Note: the PDK is modified. The flow below ran on IHP SG13G2 with a modified .lib file, in which the cells' delays, pin capacitances and power were randomly rescaled. The results are therefore not those of the original IHP SG13G2. The other PDK files (.lef, .gds, wire RC) are unchanged.

===== config.mk =====
export PLATFORM = ihp-sg13g2
export DESIGN_NAME = conv_lane_scheduler
export DESIGN_NICKNAME = d
export VERILOG_FILES = /design/src/rtl/conv_lane_scheduler.sv
export SDC_FILE = /design/constraint.sdc
export NUM_CORES = 1
export LEC_CHECK = 0
export BUFFER_PORTS_ARGS = -buffer_cell sg13g2_buf_1
export CORE_AREA = 18 18 81 84
export DETAILED_ROUTE_END_ITERATION = 12
export DIE_AREA = 0 0 99 102
export LIB_FILES = /design/modified/sg13g2_stdcell_typ_1p20V_25C.lib
export SETUP_SLACK_MARGIN = 0.3
export SLEW_MARGIN = 30
export SYNTH_ARGS = -nofsm -noshare
export SYNTH_HDL_FRONTEND = slang
export SYNTH_SLANG_ARGS = --single-unit

===== constraint.sdc =====
create_clock -name clk -period 0.9 [get_ports clk]
set_input_delay 0.18 -clock clk [delete_from_list [all_inputs] [get_ports clk]]
set_output_delay 0.18 -clock clk [all_outputs]
set_load 0.005 [all_outputs]

===== src/rtl/conv_lane_scheduler.sv =====
// conv_lane_scheduler
//   Frame-level sequencer for a P-lane parallel convolver. It loads LENX input
//   samples into the x memories. It then steps P MAC lanes through
//   ceil(SIZE/P) output groups, where SIZE = LENX-LENF+1. For each group it
//   issues LENF taps, spends one tail cycle absorbing the 1-cycle read latency,
//   and makes one group write into the output buffer.
//
// Ports
//   clk, reset  : clock; asynchronous active-high reset
//   s_valid_x   : input sample valid
//   s_ready_x   : input ready (LOAD only)
//   x_wr_en     : x memory write strobe (handshake)
//   x_wr_addr   : x memory write address (load count)
//   x_rd_addr   : per-lane x read address, lane i at [i*ADDRX +: ADDRX]
//   f_rd_addr   : filter ROM tap address
//   clr_acc     : per-lane accumulator clear (first tap of a group)
//   en_acc      : per-lane accumulate enable (data of previous tap)
//   y_wr_en     : output buffer group write
//   y_wr_addr   : group base index
//   y_wr_mask   : lanes holding a valid result in this group
//   y_ready     : output buffer can accept a group
//   frame_done  : 1-cycle pulse with the last group write of a frame
module conv_lane_scheduler #(
  parameter int LENX  = 8,
  parameter int LENF  = 4,
  parameter int P     = 2,
  parameter int ADDRX = 3,
  parameter int ADDRF = 2,
  parameter int ADDRY = 3
) (
  input  logic               clk,
  input  logic               reset,
  input  logic               s_valid_x,
  output logic               s_ready_x,
  output logic               x_wr_en,
  output logic [ADDRX-1:0]   x_wr_addr,
  output logic [P*ADDRX-1:0] x_rd_addr,
  output logic [ADDRF-1:0]   f_rd_addr,
  output logic [P-1:0]       clr_acc,
  output logic [P-1:0]       en_acc,
  output logic               y_wr_en,
  output logic [ADDRY-1:0]   y_wr_addr,
  output logic [P-1:0]       y_wr_mask,
  input  logic               y_ready,
  output logic               frame_done
);

  localparam int SIZE = LENX - LENF + 1;
  // One extra bit so base can step past SIZE without wrapping.
  localparam int CW   = ADDRX + 1;

  typedef enum logic [1:0] {
    S_LOAD,
    S_ISSUE,
    S_TAIL,
    S_WRITE
  } state_t;

  state_t           state_q, state_d;
  logic [CW-1:0]    cnt_q, cnt_d;
  logic [CW-1:0]    base_q, base_d;
  logic [ADDRF-1:0] k_q, k_d;

  logic [P-1:0]     mask;
  logic [CW-1:0]    base_next;
  logic             last_group;

  assign base_next  = base_q + CW'(P);
  assign last_group = (base_next >= CW'(SIZE));

  // Lane i holds a real output only while base+i is inside the result range.
  always_comb begin
    mask = '0;
    for (int unsigned i = 0; i < P; i++) begin
      mask[i] = ((base_q + CW'(i)) < CW'(SIZE));
    end
  end

  // State register
  always_ff @(posedge clk or posedge reset) begin
    if (reset) begin
      state_q <= S_LOAD;
      cnt_q   <= '0;
      base_q  <= '0;
      k_q     <= '0;
    end else begin
      state_q <= state_d;
      cnt_q   <= cnt_d;
      base_q  <= base_d;
      k_q     <= k_d;
    end
  end

  // Next-state logic
  always_comb begin
    state_d = state_q;
    cnt_d   = cnt_q;
    base_d  = base_q;
    k_d     = k_q;
    unique case (state_q)
      S_LOAD: begin
        if (s_valid_x) begin
          if (cnt_q == CW'(LENX - 1)) begin
            state_d = S_ISSUE;
            cnt_d   = '0;
            base_d  = '0;
            k_d     = '0;
          end else begin
            cnt_d = cnt_q + CW'(1);
          end
        end
      end
      S_ISSUE: begin
        // k stays at the last tap so TAIL keeps presenting the same addresses.
        if (k_q == ADDRF'(LENF - 1)) begin
          state_d = S_TAIL;
        end else begin
          k_d = k_q + ADDRF'(1);
        end
      end
      S_TAIL: begin
        state_d = S_WRITE;
      end
      S_WRITE: begin
        if (y_ready) begin
          if (last_group) begin
            state_d = S_LOAD;
            cnt_d   = '0;
            base_d  = '0;
            k_d     = '0;
          end else begin
            state_d = S_ISSUE;
            base_d  = base_next;
            k_d     = '0;
          end
        end
      end
      default: begin
        state_d = S_LOAD;
        cnt_d   = '0;
        base_d  = '0;
        k_d     = '0;
      end
    endcase
  end

  // Output decode
  always_comb begin
    s_ready_x  = 1'b0;
    x_wr_en    = 1'b0;
    x_wr_addr  = '0;
    x_rd_addr  = '0;
    f_rd_addr  = '0;
    clr_acc    = '0;
    en_acc     = '0;
    y_wr_en    = 1'b0;
    y_wr_addr  = '0;
    y_wr_mask  = '0;
    frame_done = 1'b0;
    unique case (state_q)
      S_LOAD: begin
        s_ready_x = 1'b1;
        x_wr_en   = s_valid_x;
        x_wr_addr = cnt_q[ADDRX-1:0];
      end
      S_ISSUE, S_TAIL: begin
        f_rd_addr = k_q;
        for (int unsigned i = 0; i < P; i++) begin
          if (mask[i]) begin
            x_rd_addr[i*ADDRX +: ADDRX] = ADDRX'(base_q + CW'(i) + CW'(k_q));
          end
        end
        if (state_q == S_TAIL) begin
          en_acc = mask;
        end else if (k_q == '0) begin
          clr_acc = '1;
        end else begin
          // Read data for tap k-1 arrives while tap k is issued.
          en_acc = mask;
        end
      end
      S_WRITE: begin
        y_wr_en    = y_ready;
        y_wr_addr  = ADDRY'(base_q);
        y_wr_mask  = mask;
        frame_done = y_ready & last_group;
      end
      default: begin
        s_ready_x = 1'b0;
      end
    endcase
  end

endmodule


===== ihp-sg13g2_excerpts/config.mk =====
# From ihp-sg13g2/config.mk (excerpt)
# The design's config.mk overrides what is set with ?=.
export DONT_USE_CELLS += \
sg13g2_lgcp_1 \
sg13g2_sighold \
sg13g2_slgcp_1 \
sg13g2_dfrbp_2
export IO_PLACER_V ?= Metal2
export IO_PLACER_H ?= Metal3
export MIN_ROUTING_LAYER    ?= Metal2
export MAX_ROUTING_LAYER    ?= Metal5

===== ihp-sg13g2_excerpts/tech.lef =====
# From ihp-sg13g2/lef/sg13g2_tech.lef (excerpt)
LAYER Metal2
  TYPE ROUTING ;
  DIRECTION VERTICAL ;
  PITCH 0.48 ;
  WIDTH 0.20 ;
END Metal2
LAYER Metal3
  TYPE ROUTING ;
  DIRECTION HORIZONTAL ;
  PITCH 0.42 ;
  WIDTH 0.20 ;
END Metal3
LAYER Metal4
  TYPE ROUTING ;
  DIRECTION VERTICAL ;
  PITCH 0.48 ;
  WIDTH 0.20 ;
END Metal4
LAYER Metal5
  TYPE ROUTING ;
  DIRECTION HORIZONTAL ;
  PITCH 0.42 ;
  WIDTH 0.20 ;
END Metal5
# From ihp-sg13g2/lef/sg13g2_stdcell.lef (excerpt)
SITE CoreSite
  CLASS CORE ;
  SIZE 0.48 BY 3.78 ;
END CoreSite

===== ihp-sg13g2_excerpts/setRC.tcl =====
# From ihp-sg13g2/setRC.tcl (excerpt)
# kohm/um and pF/um, for estimates until the routed wires are extracted.
set_layer_rc -layer Metal2 -resistance 2.53519E-03 -capacitance 1.69121E-04
set_layer_rc -layer Metal3 -resistance 1.54329E-03 -capacitance 1.82832E-04
set_layer_rc -layer Metal4 -resistance 6.31424E-04 -capacitance 1.66454E-04
set_layer_rc -layer Metal5 -resistance 6.84051E-04 -capacitance 8.57431E-05
set_wire_rc -signal -resistance 2.07259E-03 -capacitance 1.73072E-04
set_wire_rc -clock -resistance 2.48603E-03 -capacitance 1.44812E-04

===== ihp-sg13g2_excerpts/modified/cells.lib =====
/* Modified .lib (not the original IHP SG13G2 values) */
/* An excerpt, not the whole library; the values are the modified ones that the flow read. Cells:
   for some kinds of gate, the type with the most instances after synthesis (run 1). It also covers
   part of the worst setup path after synthesis (run 1). Some of that path's arcs have their delay
   table, with only the index points near the path's slews and loads. The other tables are samples,
   cut to their first index points. Everything else is left out. */
/* /design/modified/sg13g2_stdcell_typ_1p20V_25C.lib (modified) */
library (sg13g2_stdcell_typ_1p20V_25C) {
  delay_model : table_lookup;
  capacitive_load_unit (1,pf);
  leakage_power_unit : "1pW";
  time_unit : "1ns";
  voltage_unit : "1V";
  nom_voltage : 1.2;
  power_lut_template (POWER_7x7ds1) {
    variable_1 : input_transition_time;
    variable_2 : total_output_net_capacitance;
  }
  lu_table_template (TIMING_DELAY_7x7ds1) {
    variable_1 : input_net_transition;
    variable_2 : total_output_net_capacitance;
  }
  power_lut_template (passive_POWER_7x1ds1) {
    variable_1 : input_transition_time;
  }
  cell (sg13g2_a21oi_1) {
    area : 9.072;
    cell_leakage_power : 131.649;
    pin (Y) {
      direction : "output";
      function : "!((A1*A2)+B1)";
      timing () {
        related_pin : "A1";
        timing_sense : negative_unate;
        timing_type : combinational;
        cell_rise (TIMING_DELAY_7x7ds1) {
          index_1 ("0.0186, 0.0966, 0.174");
          index_2 ("0.001, 0.0234");
          values ( \
            "0.0328371, 0.125092", \
            "0.0508535, 0.147813", \
            "0.0607156, 0.166916" \
          );
        }
      }
    }
    pin (A1) {
      direction : "input";
      capacitance : 0.0037674;
    }
    pin (A2) {
      direction : "input";
      capacitance : 0.00381186;
    }
    pin (B1) {
      direction : "input";
      capacitance : 0.00359786;
    }
  }
  cell (sg13g2_and2_1) {
    area : 9.072;
    cell_leakage_power : 228.433;
    pin (X) {
      direction : "output";
      function : "(A*B)";
      timing () {
        related_pin : "B";
        timing_sense : positive_unate;
        timing_type : combinational;
        cell_rise (TIMING_DELAY_7x7ds1) {
          index_1 ("0.0186, 0.0966");
          index_2 ("0.001, 0.0234, 0.039");
          values ( \
            "0.0630693, 0.124339, 0.163134", \
            "0.090586, 0.152558, 0.191403" \
          );
        }
      }
    }
    pin (A) {
      direction : "input";
      capacitance : 0.00284767;
    }
    pin (B) {
      direction : "input";
      capacitance : 0.00284045;
    }
  }
  cell (sg13g2_buf_1) {
    area : 7.2576;
    cell_leakage_power : 176.507;
    pin (X) {
      direction : "output";
      function : "A";
      timing () {
        related_pin : "A";
        timing_sense : positive_unate;
        timing_type : combinational;
        cell_rise (TIMING_DELAY_7x7ds1) {
          index_1 ("0.0186, 0.0966");
          index_2 ("0.001, 0.0234");
          values ( \
            "0.0347906, 0.0807205", \
            "0.058082, 0.10446" \
          );
        }
      }
    }
    pin (A) {
      direction : "input";
      capacitance : 0.00296504;
    }
  }
  cell (sg13g2_dfrbpq_1) {
    area : 48.9888;
    cell_leakage_power : 730.038;
    pin (Q) {
      direction : "output";
      function : "IQ";
      timing () {
        related_pin : "CLK";
        timing_sense : non_unate;
        timing_type : rising_edge;
        cell_rise (TIMING_DELAY_7x7ds1) {
          index_1 ("0.0186, 0.0966");
          index_2 ("0.0234, 0.039");
          values ( \
            "0.175029, 0.209249", \
            "0.205165, 0.239476" \
          );
        }
      }
    }
    pin (CLK) {
      direction : "input";
      capacitance : 0.00318513;
      internal_power () {
        rise_power (passive_POWER_7x1ds1) {
          index_1 ("0.0186, 0.0966");
          values ( \
            "0.0104945, 0.0101275" \
          );
        }
      }
    }
    pin (D) {
      direction : "input";
      capacitance : 0.00163256;
    }
    pin (RESET_B) {
      direction : "input";
      capacitance : 0.00584966;
    }
    ff (IQ,IQN) {
      clear : "RESET_B'";
      clocked_on : "CLK";
      next_state : "D";
    }
  }
  cell (sg13g2_inv_1) {
    area : 5.4432;
    cell_leakage_power : 79.384;
    pin (Y) {
      direction : "output";
      function : "!(A)";
      timing () {
        related_pin : "A";
        timing_sense : negative_unate;
        timing_type : combinational;
        cell_rise (TIMING_DELAY_7x7ds1) {
          index_1 ("0.0186, 0.0966");
          index_2 ("0.001, 0.0234");
          values ( \
            "0.01748, 0.0721624", \
            "0.0338584, 0.108272" \
          );
        }
      }
    }
    pin (A) {
      direction : "input";
      capacitance : 0.00341227;
    }
  }
  cell (sg13g2_mux2_1) {
    area : 18.144;
    cell_leakage_power : 556.726;
    pin (X) {
      direction : "output";
      function : "(!S*A0)+(S*A1)";
      timing () {
        related_pin : "A0";
        timing_sense : positive_unate;
        timing_type : combinational;
        cell_rise (TIMING_DELAY_7x7ds1) {
          index_1 ("0.0186, 0.0966, 0.174");
          index_2 ("0.001, 0.0234, 0.039");
          values ( \
            "0.0598771, 0.1134, 0.147043", \
            "0.0867929, 0.140568, 0.174284", \
            "0.105109, 0.159561, 0.193385" \
          );
        }
      }
    }
    pin (A0) {
      direction : "input";
      capacitance : 0.0040318;
    }
    pin (A1) {
      direction : "input";
      capacitance : 0.00418268;
    }
    pin (S) {
      direction : "input";
      capacitance : 0.00732295;
    }
  }
  cell (sg13g2_nand2_1) {
    area : 7.2576;
    cell_leakage_power : 122.681;
    pin (Y) {
      direction : "output";
      function : "!(A*B)";
      timing () {
        related_pin : "A";
        timing_sense : negative_unate;
        timing_type : combinational;
        cell_rise (TIMING_DELAY_7x7ds1) {
          index_1 ("0.0186, 0.0966, 0.174");
          index_2 ("0.001, 0.0234");
          values ( \
            "0.0209006, 0.0799115", \
            "0.0402092, 0.119152", \
            "0.049845, 0.150243" \
          );
        }
      }
      internal_power () {
        related_pin : "B";
        rise_power (POWER_7x7ds1) {
          index_1 ("0.0186, 0.0966");
          index_2 ("0.001, 0.0234, 0.039");
          values ( \
            "0.00180306, 0.00193944, 0.00191662", \
            "0.00166205, 0.00181361, 0.00181841" \
          );
        }
      }
    }
    pin (A) {
      direction : "input";
      capacitance : 0.00352083;
    }
    pin (B) {
      direction : "input";
      capacitance : 0.00363331;
    }
  }
  cell (sg13g2_nor2_1) {
    area : 7.2576;
    cell_leakage_power : 154.238;
    pin (Y) {
      direction : "output";
      function : "!(A+B)";
      internal_power () {
        related_pin : "B";
        rise_power (POWER_7x7ds1) {
          index_1 ("0.0186, 0.0966");
          index_2 ("0.001, 0.0234, 0.039");
          values ( \
            "0.00311319, 0.00369548, 0.00369898", \
            "0.00299693, 0.00334247, 0.00339197" \
          );
        }
      }
    }
    pin (A) {
      direction : "input";
      capacitance : 0.00419614;
    }
    pin (B) {
      direction : "input";
      capacitance : 0.0040283;
    }
  }
  cell (sg13g2_nor2b_2) {
    area : 12.7008;
    pin (Y) {
      direction : "output";
      function : "!(A+!B_N)";
      timing () {
        related_pin : "B_N";
        timing_sense : positive_unate;
        timing_type : combinational;
        cell_rise (TIMING_DELAY_7x7ds1) {
          index_1 ("0.0186, 0.0966, 0.174");
          index_2 ("0.001, 0.0468");
          values ( \
            "0.058918, 0.160487", \
            "0.087438, 0.189095", \
            "0.106373, 0.208625" \
          );
        }
      }
    }
    pin (A) {
      direction : "input";
      capacitance : 0.00782688;
    }
    pin (B_N) {
      direction : "input";
      capacitance : 0.00369905;
    }
  }
  cell (sg13g2_o21ai_1) {
    area : 9.072;
    cell_leakage_power : 189.96;
    pin (Y) {
      direction : "output";
      function : "!((A1+A2)*B1)";
      timing () {
        related_pin : "A1";
        timing_sense : negative_unate;
        timing_type : combinational;
        cell_rise (TIMING_DELAY_7x7ds1) {
          index_1 ("0.0186, 0.0966, 0.174");
          index_2 ("0.001, 0.0234, 0.039");
          values ( \
            "0.0574837, 0.192319, 0.284646", \
            "0.0819995, 0.220188, 0.312758", \
            "0.0979402, 0.244038, 0.336947" \
          );
        }
      }
    }
    pin (A1) {
      direction : "input";
      capacitance : 0.00482132;
    }
    pin (A2) {
      direction : "input";
      capacitance : 0.00477706;
    }
    pin (B1) {
      direction : "input";
      capacitance : 0.00458977;
    }
  }
  cell (sg13g2_or2_1) {
    area : 9.072;
    cell_leakage_power : 199.917;
    pin (X) {
      direction : "output";
      function : "(A+B)";
      timing () {
        related_pin : "A";
        timing_sense : positive_unate;
        timing_type : combinational;
        cell_rise (TIMING_DELAY_7x7ds1) {
          index_1 ("0.0186, 0.0966");
          index_2 ("0.001, 0.0234, 0.039");
          values ( \
            "0.057494, 0.124788, 0.169089", \
            "0.095401, 0.163229, 0.207584" \
          );
        }
      }
    }
    pin (A) {
      direction : "input";
      capacitance : 0.00325875;
    }
    pin (B) {
      direction : "input";
      capacitance : 0.0030322;
    }
  }
  cell (sg13g2_tielo) {
    area : 7.2576;
    cell_leakage_power : 105.862;
    pin (L_LO) {
      direction : "output";
      function : "0";
    }
  }
  cell (sg13g2_xnor2_1) {
    area : 14.5152;
    cell_leakage_power : 375.9;
    pin (Y) {
      direction : "output";
      function : "!(A^B)";
      timing () {
        related_pin : "A";
        timing_sense : non_unate;
        timing_type : combinational;
        cell_rise (TIMING_DELAY_7x7ds1) {
          index_1 ("0.0186, 0.0966, 0.174");
          index_2 ("0.001, 0.0234");
          values ( \
            "0.0565719, 0.193872", \
            "0.0852153, 0.227326", \
            "0.103009, 0.256222" \
          );
        }
      }
    }
    pin (A) {
      direction : "input";
      capacitance : 0.00787051;
    }
    pin (B) {
      direction : "input";
      capacitance : 0.00712363;
    }
  }
}

The following results are with the modified .lib, not the original.
# After elaboration in Yosys (flattened, before gate mapping)
# Cells that the tools add are included.
[op_classes]
addsub = 6
bitwise_logic = 1
muxes = 38
eq_ne = 11
order_cmp = 3
n_reduce_logical = 9
[ops]
columns = ["operator", "n"]
rows = [
  ["$mux W2", 16],
  ["$mux W4", 8],
  ["$pmux W4 S2", 2],
  ["$mux W3", 4],
  ["$ne A2 B2 Y1 const B", 6],
  ["$reduce_and A4 Y1", 3],
  ["$add A4 B1 Y4 const B", 2],
  ["$lt A4 B3 Y1 const B", 2],
  ["$pmux W2 S4", 1],
  ["$add A3 B2 Y3", 2],
  ["$eq A2 B2 Y1 const B", 3],
  ["$mux W6", 1],
  ["$pmux W2 S3", 1],
  ["$mux W1", 5],
  ["$reduce_and A5 Y1", 1],
  ["$add A4 B2 Y4 const B", 1],
  ["$eq A4 B3 Y1 const B", 1],
  ["$ge A4 B3 Y1 const B", 1],
  ["$logic_not A2 Y1", 2],
  ["$reduce_bool A3 Y1", 1],
  ["$add A2 B1 Y2 const B", 1],
  ["$eq A2 B1 Y1 const B", 1],
  ["$reduce_bool A2 Y1", 1],
  ["$reduce_or A2 Y1", 1],
  ["$and A1 B1 Y1", 1],
]
[word_totals]
out_inout_bits = 24
ff_bits = 12
word_cells = 72

# Depth between registers and ports, before layout
# Gate-level depths: netlist (run 1).
[logic_depth]
word_depth = 5
depth_mapped = 6
mapped_depth_nobuf = 5

# Worst setup path after synthesis (run 1)
# OpenSTA, ideal clock, no wires.
[synth_timing]
path_kind = "flip-flop to output port"
from = "register state_q[0]"
to = "output x_rd_addr[0]"
path_buffers = 0
t_required_ps = 720
arrival_ps = 599
path_slack_ps = 121
path_stages_with_launch = 5
cell_sequence = "dfrbpq_1 > nor2b_2 > or2_1 > and2_1 > and2_1"
[synth_between]
elab_chain_cells = 3
elab_cells_between_ends = 4
cone_classes = "eq/ne: 2; mux: 1; reduce/logical: 1"
[synth_lines]
columns = ["element", "line_no", "rtl"]
rows = [
  ["start: declaration", "59", "state_t state_q, state_d;"],
  ["start signal: assignment", "87", "state_q <= state_d;"],
  ["$eq A2 B2 Y1 / $eq A2 B1 Y1 (equally long branches)", "160", "unique case (state_q)"],
  ["$reduce_or A2 Y1 (*)", "160", ""],
  ["$mux W6 (*)", "160", ""],
  ["end: declaration", "37", "output logic [P*ADDRX-1:0] x_rd_addr,"],
]
# Mark *: on every way between the ends. The rest lies on a longest branch, timed or not.

# Worst setup path in the final report (run 1)
# Same ends and word-level chain as after synthesis.

# Cells and area after synthesis (run 1), for the excerpt's cell types
[synth_cells_by_type]
columns = ["lib_cell", "n", "total_area_um2"]
rows = [
  ["nand2_1", 12, 87.1],
  ["dfrbpq_1", 10, 489.9],
  ["nor2_1", 10, 72.6],
  ["a21oi_1", 8, 72.6],
  ["o21ai_1", 7, 63.5],
  ["and2_1", 6, 54.4],
  ["inv_1", 6, 32.7],
  ["buf_1", 3, 21.8],
  ["xnor2_1", 2, 29.0],
  ["nor2b_2", 2, 25.4],
  ["or2_1", 2, 18.1],
  ["mux2_1", 1, 18.1],
  ["tielo", 1, 7.3],
  ["types not in the excerpt (15)", 30, 390.0],
  ["all cells", 100, 1382.5],
]

# Cell delays on the worst setup path before layout (run 1)
# OpenSTA, ideal clock, no wires.
[synth_path_start]
path_kind = "flip-flop to output port"
launch_clock_arrival_ns = 0.0000
[synth_path_arcs]
columns = ["lib_cell", "pins", "edges", "input_slew_ns", "load_pF", "arc_delay_ns"]
rows = [
  ["dfrbpq_1", "CLK->Q", "rise->rise", 0.0000, 0.0344, 0.1920],
  ["nor2b_2", "B_N->Y", "rise->rise", 0.1163, 0.0150, 0.1235],
  ["or2_1", "A->X", "rise->rise", 0.0689, 0.0096, 0.1080],
  ["and2_1", "B->X", "rise->rise", 0.0516, 0.0079, 0.0937],
  ["and2_1", "B->X", "rise->rise", 0.0422, 0.0050, 0.0824],
]
[synth_capture]
arrival_ns = 0.5995
t_required_ns = 0.7200
path_slack_ns = 0.1205

The following results are with the modified .lib, not the original.
==> results of run 1 <==
## state kept, by name, indices dropped and copies added, names as in the netlist
register  cells
cnt_q         4
state_q       2
base_q        2
k_q           2
## worst max path at each step
stage               startpoint            to  slack (ns)  cells after the start
finish              state_q[0]  x_rd_addr[0]       -0.06                      6
global route        state_q[0]  x_rd_addr[0]       -0.11                      6
CTS                 state_q[0]  x_rd_addr[5]        0.01                      6
detailed placement  state_q[0]  x_rd_addr[5]        0.07                      5
global placement       y_ready    frame_done        0.09                      6
floorplan           state_q[1]  x_rd_addr[0]        0.18                      4
## where the power goes
| group | internal (W) | switching, W | total [W] |
|---|---|---|---|
| clock | 0.0000940 | 0.000120 | 0.000214 |
| combinational | 0.00144 | 0.00117 | 0.00260 |
| sequential | 0.000847 | 0.000174 | 0.00102 |
## placed cells by master, fill, tap and decap left out, types with 3 or more instances in the layout
cell type / n
a21oi_1: 4
a21oi_2: 4
and2_1: 6
buf_1: 39
buf_16: 3
buf_2: 33
buf_8: 4
dfrbpq_2: 9
inv_2: 3
nand2_1: 7
nand2_2: 7
nand3_1: 7
nor2_1: 5
nor2_2: 6
nor2b_1: 3
nor2b_2: 3
o21ai_1: 7
## routing by layer
layer	vias to the layer above	wire length, um	share of wire, %
Metal1	484	-	-
Metal2	450	2340	57
Metal3	37	1520	37
Metal4	0	228	5.6
Metal5	-	0	0
## through the flow
step | cells | utilization, % | setup slack, ns | TNS, ns | area, um^2
final | 174 | 54.5 | -0.0603 | -0.142 | 2190
after global routing | 174 | 54.5 | -0.106 | -0.520 | 2190
after CTS | 154 | 44.8 | 0.0115 | 0 | 1800
after detailed placement | 126 | 38.4 | 0.0721 | 0 | 1540
after global placement | 126 | 38.4 | 0.0866 | 0 | 1540
after floorplan | 100 | - | 0.176 | 0 | 1420
## cells by family after synthesis
logic type	synth area share, %
and+or+nand+nor	34.5
buffers and inverters	11.7
other	0.525
xor gates and xnor gates	4.20
DFF	35.4
AOI/OAI and AO/OA	12.3
muxes	1.31
## critical path: cells and delay by family, from the launching register on
kind | cells | cell delay [ns]
buffers and inverters | 2 | 0.11
DFF | 1 | 0.16
and+or+nand+nor | 4 | 0.38
## layout make-up
cell class | instances | area, um^2 | share of cell area, %
inverters | 7 | 54.4 | 2.49
clock buffers | 4 | 34.5 | 1.58
flip-flops and latches | 10 | 506 | 23.2
multi-input cells | 76 | 791 | 36.2
tie cells | 1 | 7.26 | 0.332
repair buffers | 76 | 793 | 36.3
## what timing repair did
item                       CTS  global route
resized for setup           14            46
setup endpoints to repair   33            33
setup buffers               24            20
pin swaps                   12            12
==> results.py, run 1 <==
metrics = {
    "sta": {
        "max_freq_mhz": 1040,
        "drv_fanout": 0,
        "finClkSkew_ns": 0.00685,
        "hold_violations": 0,
        "fin_crit_ns": 0.960,
        "finalCritPeriodShare_pct": 107,
        "slew-limit-headroom_pct": 94.8,
        "setup_viol": 6,
        "fin_ws_ns": -0.0603,
        "grt_setup_unrepaired": "true",
        "worst_pin_slew_ns": 0.130,
        "hold_ws_ns": 0.233,
        "drv_slew": 0,
    },
    "cts": {
        "clk_path_buf_depth": 2,
        "cts_made_buffers": 3,
        "cts_tree": "built",
        "cts_hold_buf": 0,
        "cts.sinks": 10,
        "clk_pin_slew_worst_paths_ns": 0.05,
        "root_buffer": "buf_2",
        "h-tree-depth": 1,
        "insertion_delay_ns": 0.13,
    },
    "global_route": {
        "grt_max_degree": 9,
        "busiest_layer": "Metal2",
        "gr-total-overflow": 0,
        "globalRoutemetal4Util_pct": 0.141,
        "grt_pass1_vias": 851,
        "grt_antenna_before_repair": 0,
        "use_metal2_pct": 13.0,
        "grt_pass1_wl_um": 5360,
        "globalRoutemetal3Util_pct": 6.84,
        "grt_usage_pct": 4.84,
    },
    "die": {
        "boundaryPins": 28,
        "initial_core_util_pct": 34.5,
        "chipWidth_um": 99,
        "core_um2": 4010,
        "die_h_um": 102,
        "std_cell_rows": 17,
        "dieArea_um2": 10100,
        "nWellTaps": 0,
    },
    "route": {
        "wl_um": 4090,
        "via_per_inst": 5.58,
        "avgRoutedWirePerCell_um": 23.5,
        "drtPass1Iterations": 4,
        "drcViolationCount": 0,
        "routed-via-count": 971,
        "dr.first_iter.drc_count": 107,
        "ant_nets": 0,
    },
    "hold_path": {
        "min_to": "state_q[0]",
        "hp-class": "primary input to flip-flop",
        "hold_start": "s_valid_x",
        "min_path_cells": 3,
    },
    "worst_setup_path": {
        "worstSetupPathType": "flip-flop to output pin",
        "cp.required_ns": 0.72,
        "slowest_delay_ns": 0.16,
        "path_max_fanout": 3,
        "reg2reg_slack_ns": 0.10,
        "r2r-start": "state_q[0]",
        "crit_chain": "buf_2 -> nor2b_2 -> or2_1 -> and2_1 -> and2_1 -> buf_2",
        "crit_arrival_ns": 0.78,
        "cp_slowest_cell": "dfrbpq_2",
        "r2r.worst_path.cells": 8,
        "r2r_end": "cnt_q[2]",
        "worstSetupStartpointType": "flip-flop",
        "end_kind": "output pin",
    },
    "layout": {
        "area_delta_synth_final_pct": 58.1,
        "final_nets": 179,
        "diodes": 0,
        "drive_gt1_share_pct": 44.3,
        "fillers": 228,
    },
    "logic_synthesis": {
        "yosysSeqAreaShare_pct": 35.4,
        "synth_area_leaders": "dfrbpq_1, buf_16, nand2_1",
        "synth_cell_type_count": 28,
        "synth_most_common_cell": "nand2_1",
        "syn_avg_cell_area_um2": 13.8,
        "synthFlopType": "dfrbpq_1",
        "syn_nets": 104,
        "synth_seq_cells": 10,
        "synth_cells": 100,
        "synth_top_area_share_pct": 35.4,
        "ys_warn_count": 1,
        "yosys.area.top_type": "dfrbpq_1",
        "ys_top_cells_by_count": "nand2_1, dfrbpq_1, nor2_1",
        "synth_area_um2": 1380,
    },
    "power_and_ir_drop": {
        "p_per_area_nw_per_um2": 1760,
        "leakage_nw": 232,
        "vdd_drop_max_mv": 15.0,
        "total_power_w": 0.00384,
    },
    "placement": {
        "globalplace.congestion": 0.515,
        "io_buffers": 26,
        "dp_hpwl_um": 2220,
    },
    "flow_run": {
        "max-cap-violations": 0,
    },
    "status": {
        "status": "finished, violations left",
        "violations": "setup timing",
    },
}
Power figures use the tool's default switching activity.
==> run 2: changes to the inputs <==
Settings changed: CELL_PAD_IN_SITES_DETAIL_PLACEMENT set to 0, CELL_PAD_IN_SITES_GLOBAL_PLACEMENT set to 2, CORE_AREA 18 18 81 84 to unset, CORE_UTILIZATION set to 30, DIE_AREA 0 0 99 102 to unset, PLACE_DENSITY_LB_ADDON set to 0.1.
The following results are with the modified .lib, not the original.
==> run 2 against run 1 <==
Against the previous run:
- the run now ends clean
- clock power fell by 5%
- design area fell by 4.0%
- die area rose by 4.8%
- largest power group unchanged
==> results.py, run 2 (same netlist as run 1, synthesis figures left out) <==
metrics = {
    "route": {
        "ant_nets": 0,
        "wl_metal3_um": 1560,
        "drcViolationCount": 0,
        "routed-via-count": 865,
        "via_per_inst": 5.18,
        "route.metal4.wl_um": 21,
        "wl_um": 3490,
        "metal2_length_um": 1900,
        "dr.first_iter.drc_count": 21,
        "avgRoutedWirePerCell_um": 20.9,
        "drtPass1Iterations": 4,
    },
    "global_route": {
        "grt_max_degree": 9,
        "grt_usage_pct": 4.58,
        "grt_pass1_wl_um": 5360,
        "gr-total-overflow": 0,
        "grt_antenna_before_repair": 0,
        "grt_pass1_vias": 920,
    },
    "sta": {
        "max_freq_mhz": 1120,
        "hold_violations": 0,
        "worst_pin_slew_ns": 0.160,
        "drv_slew": 0,
        "finClkSkew_ns": 0.00243,
        "fin_crit_ns": 0.894,
        "finalCritPeriodShare_pct": 99.3,
        "slew-limit-headroom_pct": 93.6,
        "fin_ws_ns": 0.00591,
        "hold_ws_ns": 0.247,
        "setup_viol": 0,
        "drv_fanout": 0,
        "grt_setup_unrepaired": "true",
        "finalSetupTns_ns": 0,
    },
    "cts": {
        "clk_path_buf_depth": 2,
        "cts_made_buffers": 3,
        "insertion_delay_ns": 0.12,
        "cts_tree": "built",
        "cts.sinks": 10,
        "h-tree-depth": 1,
        "clk_pin_slew_worst_paths_ns": 0.05,
        "root_buffer": "buf_2",
    },
    "worst_setup_path": {
        "critPathMostFrequentCell": "and2_1",
        "crit_chain": "nor2b_2 -> or2_1 -> and2_1 -> and2_1 -> buf_2",
        "end_kind": "output pin",
        "cp_num_buf_inv": 1,
        "worstSetupStartpointType": "flip-flop",
        "slowest_delay_ns": 0.17,
        "crit_arrival_ns": 0.71,
        "reg2reg_slack_ns": 0.15,
        "worstSetupPathType": "flip-flop to output pin",
        "cp.required_ns": 0.72,
        "crit_family": "simple AND/OR/NAND/NOR gates",
        "cp_slowest_cell": "dfrbpq_2",
        "path_max_fanout": 4,
    },
    "layout": {
        "diodes": 0,
        "mostFrequentLayoutCell": "buf_1",
        "seqCellArea_um2": 503,
        "fillers": 272,
        "area_delta_synth_final_pct": 51.8,
        "multi_input_area_um2": 782,
        "final_cell_mix": "buf_1, buf_2, nand2_2",
        "largest_reg_flops": 4,
        "drive_gt1_share_pct": 40.1,
        "regMostFlops": "cnt_q",
        "final_nets": 172,
        "fin_util_pct": 48.6,
    },
    "die": {
        "nWellTaps": 0,
        "chipWidth_um": 103,
        "core_um2": 4320,
        "boundaryPins": 28,
        "initial_core_util_pct": 32.0,
        "std_cell_rows": 17,
        "dieArea_um2": 10600,
        "die_h_um": 103,
    },
    "power_and_ir_drop": {
        "vdd_drop_max_mv": 12.0,
        "leakage_nw": 270,
        "p_per_area_nw_per_um2": 1690,
    },
    "hold_path": {
        "hp-class": "primary input to flip-flop",
    },
    "placement": {
        "dp_hpwl_um": 2420,
        "globalplace.congestion": 0.479,
        "pre_cts_ws_ns": 0.0765,
        "io_buffers": 26,
    },
    "flow_run": {
        "max-cap-violations": 0,
    },
    "status": {
        "status": "completed",
    },
}
run 2: cell types whose count changed in the layout (fill, tap and decap cells not counted), sizes merged:
| cell | before | now |
|---|---|---|
| buf | 80 | 73 |
run 2: final timing paths:
path	start	endpoint	cells past startpoint
setup / recovery	state_q[1]	x_rd_addr[0]	5
hold / removal	s_valid_x	state_q[0]	3
setup reg to reg	state_q[1]	cnt_q[3]	9
hold reg to reg	cnt_q[2]	cnt_q[2]	2
max in group asynchronous	reset	cnt_q[2]	3
min in group asynchronous	reset	base_q[1]	2
run 2: final cells by class:
cell class | count | area share [%]
multi-input combinational | 76 | 37.3
timing repair buffer | 69 | 33.9
clock buffer | 4 | 1.64
sequential | 10 | 23.9
inverter | 7 | 2.94
tie | 1 | 0.346
run 2: power by group:
part	internal, W	switching, W
Clock	0.0000937	0.000109
Sequential	0.000841	0.000200
Combinational	0.00128	0.00102
run 2: stage by stage:
stage	cells	area [um^2]	total power, W
finish	167	2100	0.00354
global route	167	2100	0.00377
CTS	155	1890	0.00317
detailed placement	128	1550	0.00246
global placement	128	1550	0.00248
floorplan	100	1420	0.00214
run 2: worst min-delay path, cell delays in order:
cell and delay [ns]:
buf_1 0.08, nand2_2 0.04, a22oi_1 0.04
run 2: routing by layer:
metal	track usage, %	share of wire, %
Metal5	0	0
Metal2	11.2	55
Metal3	7.61	45
Metal4	0	0.60
run 2: timing repair:
| item | in CTS | in global routing |
|---|---|---|
| gates resized for setup | 17 | 28 |
| hold buffers | 0 | 0 |
| pin swaps | 13 | 11 |
| setup endpoints to repair | 32 | 33 |
| setup buffers | 23 | 12 |
| endpoints found under the hold margin | 0 | 0 |
